===== config.mk =====
export PLATFORM = asap7
export DESIGN_NAME = uart_tx_arbiter
export DESIGN_NICKNAME = d
export VERILOG_FILES = /design/src/rtl/uart_tx_arbiter.sv
export SDC_FILE = /design/constraint.sdc
export NUM_CORES = 1
export LEC_CHECK = 0
export ABC_CLOCK_PERIOD_IN_PS = 850
export BUFFER_PORTS_ARGS = -buffer_cell BUFx2_ASAP7_75t_R
export CORE_MARGIN = 1
export CORE_UTILIZATION = 35
export CORNER = WC
export DETAILED_ROUTE_END_ITERATION = 16
export MAX_ROUTING_LAYER = M5
export PLACE_DENSITY = 0.64
export SYNTH_ARGS = -nofsm -noshare
export SYNTH_HDL_FRONTEND = slang
export SYNTH_SLANG_ARGS = --single-unit

===== constraint.sdc =====
# times in ps, capacitances in fF
create_clock -name i_Clock -period 850 [get_ports i_Clock]
set_clock_uncertainty 5 [all_clocks]
set_input_delay 170 -clock i_Clock [delete_from_list [all_inputs] [get_ports i_Clock]]
set_output_delay 170 -clock i_Clock [all_outputs]
set_load 1 [all_outputs]

===== src/rtl/uart_tx_arbiter.sv =====
// uart_tx_arbiter: message-granular round-robin share of one UART_TX.
// Optional per-requester byte counters: define UART_ARB_CNT_EN.
module uart_tx_arbiter #(
  parameter int NUM_REQ      = 4,
  parameter int LOCK_TIMEOUT = 4096
) (
  input  logic                   i_Clock,
  input  logic                   i_Reset,
  input  logic [NUM_REQ-1:0]     i_Req_Valid,
  input  logic [8*NUM_REQ-1:0]   i_Req_Byte,
  input  logic [NUM_REQ-1:0]     i_Req_Last,
  output logic [NUM_REQ-1:0]     o_Req_Ready,
  output logic [NUM_REQ-1:0]     o_Grant,
  output logic                   o_Abort,
  output logic                   o_TX_DV,
  output logic [7:0]             o_TX_Byte,
  input  logic                   i_TX_Active,
  input  logic                   i_TX_Done,
  output logic                   o_Busy
`ifdef UART_ARB_CNT_EN
  ,
  output logic [16*NUM_REQ-1:0]  o_Byte_Count
`endif
);

  localparam int IW = (NUM_REQ > 1) ? $clog2(NUM_REQ) : 1;
  localparam int CW = $clog2(LOCK_TIMEOUT + 1);
  localparam int unsigned NR = NUM_REQ;
  localparam logic [NUM_REQ-1:0] ONE = 1;
  localparam logic [CW-1:0] CNT_LAST = CW'(LOCK_TIMEOUT - 1);

  typedef enum logic [1:0] {
    S_IDLE,
    S_LOAD,
    S_WAIT
  } state_e;

  state_e               state_q;
  logic [IW-1:0]        ptr_q;
  logic [IW-1:0]        own_q;
  logic [CW-1:0]        cnt_q;
  logic                 last_q;
  logic [NUM_REQ-1:0]   grant_q;
  logic [NUM_REQ-1:0]   ready_q;
  logic                 abort_q;
  logic                 dv_q;
  logic [7:0]           byte_q;
  logic                 busy_q;

  logic [IW-1:0]        pick_d;
  logic                 hit_d;

  // Index a + b modulo NUM_REQ; both operands are already below NUM_REQ.
  function automatic logic [IW-1:0] wrap_add(
    input logic [IW-1:0] a,
    input int unsigned   b
  );
    int unsigned s;
    s = 32'(a) + b;
    if (s >= NR) s = s - NR;
    return IW'(s);
  endfunction

  // First valid requester at or above the pointer, wrapping around.
  always_comb begin
    pick_d = ptr_q;
    hit_d  = 1'b0;
    for (int i = NUM_REQ - 1; i >= 0; i--) begin
      if (i_Req_Valid[wrap_add(ptr_q, i)]) begin
        pick_d = wrap_add(ptr_q, i);
        hit_d  = 1'b1;
      end
    end
  end

  // Grant/load/wait sequencer; every output is a register.
  always_ff @(posedge i_Clock or negedge i_Reset) begin
    if (!i_Reset) begin
      state_q <= S_IDLE;
      ptr_q   <= '0;
      own_q   <= '0;
      cnt_q   <= '0;
      last_q  <= 1'b0;
      grant_q <= '0;
      ready_q <= '0;
      abort_q <= 1'b0;
      dv_q    <= 1'b0;
      byte_q  <= '0;
      busy_q  <= 1'b0;
    end else begin
      ready_q <= '0;
      dv_q    <= 1'b0;
      abort_q <= 1'b0;
      unique case (state_q)
        S_IDLE: begin
          if (hit_d) begin
            own_q   <= pick_d;
            grant_q <= ONE << pick_d;
            busy_q  <= 1'b1;
            cnt_q   <= '0;
            state_q <= S_LOAD;
          end
        end
        S_LOAD: begin
          if (i_Req_Valid[own_q]) begin
            // Hold off while the transmitter is still shifting.
            if (!i_TX_Active) begin
              byte_q  <= i_Req_Byte[{own_q, 3'b000} +: 8];
              last_q  <= i_Req_Last[own_q];
              dv_q    <= 1'b1;
              ready_q <= ONE << own_q;
              cnt_q   <= '0;
              state_q <= S_WAIT;
            end
          end else if (cnt_q == CNT_LAST) begin
            abort_q <= 1'b1;
            grant_q <= '0;
            busy_q  <= 1'b0;
            ptr_q   <= wrap_add(own_q, 1);
            cnt_q   <= '0;
            state_q <= S_IDLE;
          end else begin
            cnt_q <= cnt_q + 1'b1;
          end
        end
        S_WAIT: begin
          if (i_TX_Done) begin
            if (last_q) begin
              grant_q <= '0;
              busy_q  <= 1'b0;
              ptr_q   <= wrap_add(own_q, 1);
              state_q <= S_IDLE;
            end else begin
              state_q <= S_LOAD;
            end
          end
        end
        default: state_q <= S_IDLE;
      endcase
    end
  end

  assign o_Req_Ready = ready_q;
  assign o_Grant     = grant_q;
  assign o_Abort     = abort_q;
  assign o_TX_DV     = dv_q;
  assign o_TX_Byte   = byte_q;
  assign o_Busy      = busy_q;

`ifdef UART_ARB_CNT_EN
  logic [16*NUM_REQ-1:0] bcnt_q;

  // Per-requester accepted-byte counters, wrapping at 16 bits.
  always_ff @(posedge i_Clock or negedge i_Reset) begin
    if (!i_Reset) begin
      bcnt_q <= '0;
    end else begin
      for (int r = 0; r < NUM_REQ; r++) begin
        if (ready_q[r]) begin
          bcnt_q[16*r +: 16] <= bcnt_q[16*r +: 16] + 16'd1;
        end
      end
    end
  end

  assign o_Byte_Count = bcnt_q;
`endif

endmodule


Word-level counts from Yosys, hierarchy flattened
Index checks and enable logic that the tools add are counted.

Register bits: 39. Input port bits: 44. Output and inout bits: 19. Word-level logic and storage cells: 118.

$add $sub $neg: 10. Magnitude comparators: 10. Equal/unequal tests: 10. Shift operators: 3. Muxes and demuxes: 63. Bitwise operators: 1. Reductions and logical operators: 10.

Operators with widths (count): $mux 13 (4); $mux 2 (18); $mux 4 (8); $shiftx 32x6->8 (1); $pmux 13 s2 (1); $mux 1 (22); $lt 2x3->1 const B (5); $add 13x1->13 const B (1); $eq 13x12->1 const B (1); $bmux 1 s2 (6); $ge 3x3->1 const B (4); $pmux 4 s3 (1); $ne 2x2->1 const B (5); $sub 2x1->2 const B (5); $shl 1x2->4 const A (2); $add 2x1->3 const B (2); $add 2x2->3 const B (2); $ne 3x3->1 const B (2); $pmux 2 s3 (1); $reduce_and 3->1 (2); $reduce_and 6->1 (1); $reduce_and 5->1 (1); $pmux 2 s2 (1); $reduce_and 4->1 (1); other kinds (9) (10).

Logic depth before layout (Yosys ltp)
Gate-level depths: netlist of the first run.

Depth in word-level cells: 12. Gate-level depth with buffers: 8. Mapped depth without buffers: 5.

Worst setup path before layout of the first run
Ideal clock, no wire load.

Kind: input to register. Start point: in i_Req_Valid[0]. End point: reg cnt_q[8]. Setup time: 32.5 ps. Arrival: 468.0 ps. Required time: 812.5 ps. Path slack: 344.5 ps. Stages on the path: 6. Path buffers: 2. Cells stage by stage: OR4x1 -> OAI21x1 -> AO31x2 -> BUFx2 -> OA211x2 -> BUFx6f.

Cells in the longest elaborated chain, start to end: 8. Elaborated cells on any way between the ends: 19. Classes of those cells: 2 x eq/ne; 16 x mux; 1 x reduce/logical.

Ends and longest elaborated chain: start, declared (line 9) `input logic [NUM_REQ-1:0] i_Req_Valid,`; $bmux 1 s2 (line 69) `if (i_Req_Valid[wrap_add(ptr_q, i)]) begin`; $mux 1 (not written as such) (line 69); $mux 1 (4 in a row) (line 69); $ne 2x2->1 (no line); $reduce_and 3->1 (no line); end signal, assigned (line 123) `cnt_q <= cnt_q + 1'b1;`; end, declared (line 41) `logic [CW-1:0] cnt_q;`.

Several ways; a longest one is shown, not always the timed one. The select of a mux whose other input is x is not followed. A chain may end at the register's enable or synchronous reset.

Worst setup path after layout of the first run
Start point: reg own_q[0]. End point: reg ready_q[1], in the netlist o_Req_Ready[1].

Cells in the longest elaborated chain, start to end: 4. Elaborated cells on any way between the ends: 6. Classes of those cells: 1 x shift; 5 x mux.

Ends and longest elaborated chain: start, declared (line 40) `logic [IW-1:0] own_q;`; start signal, assigned (line 97) `own_q <= pick_d;`; $bmux 1 s2 / $shl 1x2->4 (equally long branches) (line 105, 111); $mux 1 (not written as such) / $mux 4 (equally long branches) (line 105, 107); $mux 4 * (line 105) `if (i_Req_Valid[own_q]) begin`; $mux 4 * (line 94) `unique case (state_q)`; end signal, assigned (line 111) `ready_q <= ONE << own_q;`; end, declared (line 44) `logic [NUM_REQ-1:0] ready_q;`.

Every way passes the cells marked *; elsewhere a longest branch is shown, timed or not. The select of a mux whose other input is x is not followed.

==> run_results.csv, run 1 <==
group,metric,value,unit
global_route,grt_first_pass_wirelength,1.17,mm
floorplan,start_util,0.361,
timing,max_freq,1510,MHz
floorplan,rows,37,
yosys,synth_area,36.8,sq um
clock_network,post_cts_resized,0,
worst_setup_path,crit_arrival,707,ps
clock_network,insertion_delay,80,ps
timing,hold_viol,0,
timing,worstMarginPinSlew,251,ps
worst_setup_path,crit_chain,"INVx1 -> AOI211x1 -> OR4x1 -> INVx1 -> AND3x1",
routing,route.vias.total,2754,
worst_setup_path,worst_path_max_delay_cell,"DFFASRHQNx1",
timing,setup_viol,0,
cells_and_area,fin_area,44.3,sq um
cells_and_area,final_core_util,0.435,
routing,antenna_left,0,
worst_setup_path,cpPeakStageDelay,162,ps
timing,finalHoldWorstSlack,76.2,ps
routing,remaining_drc_errors,0,
yosys,synth_compound_area_frac,0.269,
worst_setup_path,worstPathRequired,895,ps
yosys,synthSimpleGateAreaFrac,0.208,
global_route,grt_overflow_total,0,
clock_network,clockBufferDepth,2,
worst_setup_path,path_common_cell,"INVx1",
worst_setup_path,end_kind,"flip-flop",
placed_design,hpwl,550,um
power,power_density,4830,nW/um^2
timing,tns,0,ps
global_route,grt_pass1_vias,2559,
yosys,syn_inst,279,
yosys,synthXorXnorAreaFrac,0.00872,
cells_and_area,antenna_cells,0,
yosys,synth_comb_area_leader,"compound AO/OA/AOI/OAI gates",
clock_network,clk_pin_slew,52,ps
status,status,"finished, final reports clean",
min_path,hold_path_class,"reg2reg",
floorplan,die_area,150,sq um
clock_network,htree_levels,2,
cells_and_area,layout_commonest_cell,"BUFx2",
clock_network,cts_buffers,5,
floorplan,die_w,12.3,um
worst_setup_path,start_kind,"flip-flop",
run,cap_violations,0,
timing,finalCriticalPeriod,662,ps
clock_network,root_buffer,"BUFx2",
yosys,synth-seq-area-share,0.402,
clock_network,cts_tree,"built",
timing,slew_headroom,0.217,
timing,fin_crit_sh,0.778,
clock_network,postCtsSetupBuffers,0,
yosys,syn_avg_cell_area,0.132,sq um
yosys,synth_flop_cell,"DFFASRHQNx1",
clock_network,clkSinkCount,39,
floorplan,core,102,sq um
cells_and_area,finalNonFillerCells,444,
yosys,synth_fa_ha_area_frac,0,
floorplan,fp.dieH,12.3,um
power,power_leakage,402,nW
placed_design,post_dp_cell_area,43.5,sq um
routing,drt_wl_total,698,um
routing,drt_iter0_drc,58,
global_route,grt_util_all_layers,0.0778,
min_path,hold_depth,1,
global_route,grt_max_degree,42,
cells_and_area,layout-drive-gt1-share,0.332,
cells_and_area,nNetsFinal,413,
placed_design,gp_congestion,0.566,
power,p_total,214,uW
timing,rsz0062_at_grt,"no",
yosys,netlist-cell-type-count,32,
placed_design,dp.cells,436,
placed_design,place_ws,191,ps
routing,drt-wirelength-per-cell,1.57,um
routing,drtPass1Iterations,3,
floorplan,io_pins,63,
yosys,synth-warning-count,1,
power,ir_drop,1.21,mV
worst_setup_path,worst-setup-path-type,"reg2reg",
cells_and_area,area_delta_synth_final,20.4,%
yosys,synthArstFlopShare,1.00,
routing,vias_per_cell,6.20,
clock_network,cts_hold_buf,0,
timing,setup_slack,188,ps
placed_design,portBuffers,62,
worst_setup_path,critPathMaxFanout,16,
yosys,ys_ff_latch,39,
cells_and_area,final_cell_mix,"BUFx2 (70), INVx1 (53), DFFASRHQNx1 (39), TIEHIx1 (39), NAND2x1 (28)",
worst_setup_path,worst_r2r_path_depth,5,
timing,drv_slew,0,
layout make-up:
cell class,count,area [sq um]
Clock buffer,8,0.787
Multi-Input combinational cell,167,17.9
Timing Repair Buffer,64,4.67
Tap cell,74,2.16
Tie cell,39,1.71
Fill cell,519,57.6
Sequential cell,39,14.8
Inverter,53,2.32
path summary, 6_finish.rpt:
kind,start,slack [ps],end
min reg2reg,o_TX_Byte[4]$_DFFE_PN0P_,76,o_TX_Byte[4]$_DFFE_PN0P_
max,own_q[0]$_DFFE_PN0P_,188,o_Req_Ready[1]$_DFF_PN0_
max reg2reg,own_q[0]$_DFFE_PN0P_,188,o_Req_Ready[1]$_DFF_PN0_
min in group asynchronous,i_Reset,92,cnt_q[2]$_DFFE_PN0P_
max in group asynchronous,i_Reset,595,o_Req_Ready[0]$_DFF_PN0_
min,o_TX_Byte[4]$_DFFE_PN0P_,76,o_TX_Byte[4]$_DFFE_PN0P_
flip-flops by register name, summed over array words and instances, names as in the netlist:
| signal | flops |
|---|---|
| cnt_q | 13 |
| o_TX_Byte | 8 |
| o_Grant | 4 |
| o_Req_Ready | 4 |
| own_q | 2 |
| ptr_q | 2 |
| state_q | 2 |
| last_q | 1 |
| o_Abort | 1 |
| o_Busy | 1 |
| o_TX_DV | 1 |
where the power goes:
part           switching (mW)  total [mW]  internal, mW
combinational          0.0631       0.121        0.0574
clock                  0.0134      0.0252        0.0118
sequential             0.0145      0.0680        0.0534
critical path, delay by kind of cell (launching register included):
family,cells,cell delay [ps]
buf+inv,2,223
compound gates,1,65
simple gates,2,173
flops,1,162
metal layers:
| metal | vias to the layer above | wire [um] | global-route usage |
|---|---|---|---|
| M1 | 1074 | - | - |
| M2 | 1511 | 282 | 0.138 |
| M3 | 142 | 330 | 0.111 |
| M4 | 27 | 62 | 0.0273 |
| M5 | 0 | 23 | 0.0174 |
| M6 | 0 | 0 | - |
| M7 | - | 0 | - |
synth_stat cells, types with 5 or more instances:
| cell | instances | area (sq um) |
|---|---|---|
| AND2x2 | 6 | 0.525 |
| AND3x1 | 16 | 1.40 |
| AO21x1 | 11 | 0.962 |
| AOI21x1 | 5 | 0.583 |
| BUFx2 | 13 | 0.948 |
| BUFx6f | 5 | 0.729 |
| DFFASRHQNx1 | 39 | 14.8 |
| INVx1 | 53 | 2.32 |
| NAND2x1 | 28 | 2.45 |
| OA211x2 | 22 | 2.57 |
| OA21x2 | 8 | 0.816 |
| OAI21x1 | 18 | 2.10 |
| OR3x1 | 19 | 1.66 |
cells by family (layout without fill, tap and decap cells):
group                  Yosys count  after routing
flip-flops                      39             39
AO/OA/AOI/OAI                   80             80
XOR/XNOR                         2              2
AND/OR/NAND/NOR                 85             85
buffers and inverters           72            125
other                            1             39
(Power assumes the default switching activity.)
==> run 2: changes to the inputs <==
Settings changed: ABC_CLOCK_PERIOD_IN_PS 850 to 555, PLACE_DENSITY 0.64 to 0.66.
Clock period 850 ps to 555 ps, I/O delays scaled along.
==> run 2 against run 1 <==
Effect of this change: maximum frequency increased by 33%; sequential power up 47%; global-route usage increased by 0.32 points; critical path depth fell by 1; first-iteration DRC count grew 8.6%; clock-buffer cell count did not move; via count fell by 0.18%; worst setup slack worse by 130 ps; non-clock buffer count is 5 higher; combinational power grew 60%; critical path type unchanged; largest cell class unchanged.
==> run_results.csv, run 2 (synthesis gave the netlist of run 1 again) <==
group,metric,value,unit
floorplan,fp.dieH,12.3,um
floorplan,die_w,12.3,um
clock_network,cts_buffers,5,
power,power_leakage,408,nW
cells_and_area,antenna_cells,0,
placed_design,gp_congestion,0.568,
cells_and_area,final_cell_mix,"BUFx2 (75), INVx1 (53), DFFASRHQNx1 (39), TIEHIx1 (39), NAND2x1 (28)",
clock_network,clockBufferDepth,2,
cells_and_area,nNetsFinal,418,
timing,max_freq,2010,MHz
run,cap_violations,0,
routing,drtPass1Iterations,3,
worst_setup_path,end_kind,"flip-flop",
clock_network,cts_hold_buf,0,
cells_and_area,top_register,"cnt_q",
cells_and_area,largest_register_ffs,13,
worst_setup_path,critPathMaxFanout,10,
worst_setup_path,start_kind,"flip-flop",
clock_network,insertion_delay,81,ps
floorplan,io_pins,63,
cells_and_area,area_delta_synth_final,21.2,%
routing,antenna_left,0,
timing,worstMarginPinSlew,259,ps
routing,route.vias.total,2749,
timing,setup_viol,0,
worst_setup_path,worstPathRequired,635,ps
timing,rsz0062_at_grt,"no",
clock_network,postCtsSetupBuffers,0,
cells_and_area,fin_area,44.6,sq um
clock_network,htree_levels,2,
routing,drt_wl_total,726,um
timing,tns,0,ps
clock_network,root_buffer,"BUFx2",
cells_and_area,layout_commonest_cell,"BUFx2",
min_path,hold_path_class,"in2async",
timing,slew_headroom,0.192,
timing,drv_slew,0,
routing,drt_iter0_drc,63,
clock_network,clk_pin_slew,56,ps
worst_setup_path,crit_arrival,578,ps
placed_design,post_dp_cell_area,43.9,sq um
cells_and_area,layout-drive-gt1-share,0.341,
floorplan,start_util,0.361,
power,ir_drop,2.30,mV
floorplan,core,102,sq um
floorplan,die_area,150,sq um
timing,fin_crit_sh,0.896,
routing,vias_per_cell,6.12,
global_route,grt_util_all_layers,0.0810,
global_route,grt_pass1_vias,2593,
clock_network,cts_tree,"built",
clock_network,clkSinkCount,39,
timing,hold_viol,0,
timing,finalCriticalPeriod,497,ps
global_route,grt_overflow_total,0,
global_route,grt_max_degree,42,
floorplan,rows,37,
status,status,"finished, final reports clean",
global_route,grt_first_pass_wirelength,1.22,mm
placed_design,portBuffers,62,
placed_design,hpwl,559,um
power,power_density,7430,nW/um^2
worst_setup_path,worst-setup-path-type,"reg2reg",
routing,drt-wirelength-per-cell,1.62,um
clock_network,post_cts_resized,0,
routing,remaining_drc_errors,0,
## run 2: changes by cell type in the layout (fill, tap and decap cells not counted)
cell	before	now
BUFx2	70	75
BUFx8	2	0
BUFx10	0	1
BUFx3	0	1
## run 2: final timing paths
path / from / endpoint / slack [ps] / cells past startpoint
max in group asynchronous: i_Reset / o_Grant[2]$_DFFE_PN0P_ / 355 / 2
min reg2reg: o_TX_Byte[3]$_DFFE_PN0P_ / o_TX_Byte[3]$_DFFE_PN0P_ / 76 / 1
min: i_Reset / cnt_q[6]$_DFFE_PN0P_ / 48 / 1
max reg2reg: cnt_q[0]$_DFFE_PN0P_ / cnt_q[8]$_DFFE_PN0P_ / 58 / 4
min in group i_Clock: i_TX_Done / state_q[1]$_DFFE_PN0P_ / 53 / 3
max: cnt_q[0]$_DFFE_PN0P_ / cnt_q[8]$_DFFE_PN0P_ / 58 / 4
## run 2: cell type report
class / count / area (sq um)
Fill cell: 568 / 57.3
Multi-Input combinational cell: 167 / 17.9
Tap cell: 74 / 2.16
Sequential cell: 39 / 14.8
Inverter: 53 / 2.32
Clock buffer: 8 / 0.714
Timing Repair Buffer: 69 / 5.04
Tie cell: 39 / 1.71
## run 2: stage by stage
| step | hold slack [ps] | total power, mW | worst slack [ps] | instances | util |
|---|---|---|---|---|---|
| finish | 48.2 | 0.331 | 57.7 | 449 | 0.438 |
| global route | 45.5 | 0.348 | 38.7 | 449 | 0.438 |
| CTS | 51.2 | 0.333 | 60.8 | 449 | 0.438 |
| detailed placement | 77.1 | 0.297 | 62.1 | 441 | 0.431 |
| global placement | 77.0 | 0.294 | 64.2 | 441 | 0.431 |
| floorplan | 74.0 | 0.269 | 75.1 | 317 | - |
## run 2: critical path, cell delays in order (launching register included)
cell and delay, ps:
DFFASRHQNx1 130, OR5x1 107, OR5x1 107, AO21x1 74, OA211x2 76
## run 2: metal layers
metal | GRT usage | routed length, um | vias up
M7 | - | 0 | -
M6 | - | 0 | 0
M5 | 0.0196 | 25 | 0
M4 | 0.0286 | 70 | 28
M3 | 0.120 | 343 | 151
M2 | 0.137 | 286 | 1486
M1 | - | - | 1084
## run 2: power breakdown
part | leakage (nW) | switching (mW) | total [mW] | internal [mW]
clock network | 10.8 | 0.0213 | 0.0372 | 0.0158
logic | 315 | 0.103 | 0.194 | 0.0907
registers | 82.5 | 0.0185 | 0.100 | 0.0818
total | 408 | 0.143 | 0.331 | 0.188
==> run 3: changes to the inputs <==
Settings changed: CELL_PAD_IN_SITES_DETAIL_PLACEMENT set to 1, CELL_PAD_IN_SITES_GLOBAL_PLACEMENT set to 1, PLACE_DENSITY 0.66 to 0.78.
==> run 3 against run 2 <==
Effect of this change: die area unchanged; flip-flop and latch count unchanged; final cell count rose by 1.1%; critical path depth did not move; combinational power up 4%; core utilization is 0.24 points higher; via count grew 0.69%; critical endpoint unchanged; largest cell class unchanged.
==> run_results.csv, run 3 (synthesis gave the netlist of run 1 again) <==
group,metric,value,unit
routing,route.vias.total,2768,
worst_setup_path,worst_path_max_delay_cell,"DFFASRHQNx1",
routing,drt_wl_total,778,um
clock_network,clkSinkCount,39,
min_path,worstHoldStart,"i_TX_Done",
clock_network,cts_buffers,5,
clock_network,post_cts_resized,0,
cells_and_area,area_delta_synth_final,21.9,%
power,ir_drop,2.27,mV
clock_network,clockBufferDepth,2,
timing,slew_headroom,0.251,
clock_network,postCtsSetupBuffers,0,
global_route,grt_pass1_vias,2795,
clock_network,cts_hold_buf,0,
cells_and_area,final_core_util,0.440,
timing,max_freq,1990,MHz
clock_network,htree_levels,2,
clock_network,root_buffer,"BUFx2",
floorplan,fp.dieH,12.3,um
timing,fin_crit_sh,0.903,
clock_network,cts_tree,"built",
cells_and_area,final_cell_mix,"BUFx2 (78), INVx1 (53), DFFASRHQNx1 (39), TIEHIx1 (39), NAND2x1 (28)",
floorplan,io_pins,63,
timing,worstMarginPinSlew,240,ps
global_route,grt_max_degree,41,
floorplan,die_area,150,sq um
timing,finalHoldWorstSlack,56.5,ps
worst_setup_path,end_kind,"flip-flop",
timing,tns,0,ps
global_route,grt_first_pass_wirelength,1.30,mm
cells_and_area,top_register,"cnt_q",
floorplan,die_w,12.3,um
worst_setup_path,path_common_cell,"OR5x1",
cells_and_area,antenna_cells,0,
worst_setup_path,critPathMaxFanout,10,
routing,vias_per_cell,6.10,
timing,drv_slew,0,
status,status,"finished, final reports clean",
worst_setup_path,crit_arrival,580,ps
worst_setup_path,cpPeakStageDelay,122,ps
routing,antenna_left,0,
cells_and_area,finalNonFillerCells,454,
timing,setup_viol,0,
routing,wl_m2,305,um
routing,drt-wirelength-per-cell,1.71,um
routing,wl_m4,67,um
clock_network,insertion_delay,84,ps
cells_and_area,fillers,713,
worst_setup_path,crit_chain,"OR5x1 -> OR5x1 -> AO21x1 -> OA211x2",
global_route,grt_overflow_total,0,
clock_network,clk_pin_slew,62,ps
timing,rsz0062_at_grt,"no",
run,cap_violations,0,
min_path,hold_path_class,"in2reg",
cells_and_area,layout-drive-gt1-share,0.350,
routing,remaining_drc_errors,0,
floorplan,start_util,0.361,
worst_setup_path,worst-setup-path-type,"reg2reg",
floorplan,core,102,sq um
global_route,grt_util_all_layers,0.0860,
cells_and_area,largest_register_ffs,13,
worst_setup_path,start_kind,"flip-flop",
worst_setup_path,r2r-start,"cnt_q[3]$_DFFE_PN0P_",
floorplan,rows,37,
power,power_density,7380,nW/um^2
routing,m3WireLength,373,um
timing,finalCriticalPeriod,501,ps
cells_and_area,nNetsFinal,423,
power,power_leakage,411,nW
routing,drt_iter0_drc,56,
worst_setup_path,crit_start,"cnt_q[3]$_DFFE_PN0P_",
timing,hold_viol,0,
worst_setup_path,worstPathRequired,633,ps
placed_design,dp.cells,446,
routing,drtPass1Iterations,2,
cells_and_area,layout_commonest_cell,"BUFx2",
placed_design,gp_congestion,0.552,
placed_design,portBuffers,62,
placed_design,hpwl,623,um
==> run 3: power by group <==
part           internal [mW]  total (mW)  switching, mW
logic                 0.0933       0.201          0.107
registers             0.0818      0.0980         0.0162
clock network        0.00988      0.0326         0.0227
==> run 3: final cells by class <==
class	instances	area, sq um	area share
Clock buffer	6	0.437	0.00975
Clock inverter	2	0.146	0.00325
Inverter	53	2.32	0.0517
Multi-Input combinational cell	167	17.9	0.399
Sequential cell	39	14.8	0.330
Tap cell	74	2.16	0.0481
Tie cell	39	1.71	0.0380
Timing Repair Buffer	74	5.42	0.121
==> run 3: layer usage <==
metal	global-route usage	up-vias	share of wire
M5	0.0210	0	0.041
M6	-	0	0
M3	0.129	127	0.48
M2	0.146	1509	0.39
M4	0.0267	38	0.086
M7	-	-	0
M1	-	1094	-
==> run 3: final timing paths <==
check / cells after the start / slack, ps / endpoint
max: 4 / 54 / cnt_q[8]$_DFFE_PN0P_
min: 3 / 57 / state_q[1]$_DFFE_PN0P_
max reg2reg: 4 / 54 / cnt_q[8]$_DFFE_PN0P_
min reg2reg: 1 / 76 / o_TX_Byte[1]$_DFFE_PN0P_
max in group asynchronous: 2 / 342 / o_TX_Byte[7]$_DFFE_PN0P_
min in group asynchronous: 1 / 60 / cnt_q[12]$_DFFE_PN0P_
==> run 3: metrics by stage <==
step	power (mW)	setup slack, ps	cell area [sq um]
4_1_cts	0.334	53.7	44.9
5_1_grt	0.349	33.6	44.9
6_report	0.331	53.6	44.9
3_5_place_dp	0.302	59.6	44.3
3_3_place_gp	0.299	65.1	44.3
2_1_floorplan	0.269	75.1	38.5
==> run 3: critical path, delay by kind of cell (launching register included) <==
kind / cells / cell delay (ps)
simple gates: 2 / 220
flops: 1 / 122
compound gates: 2 / 153
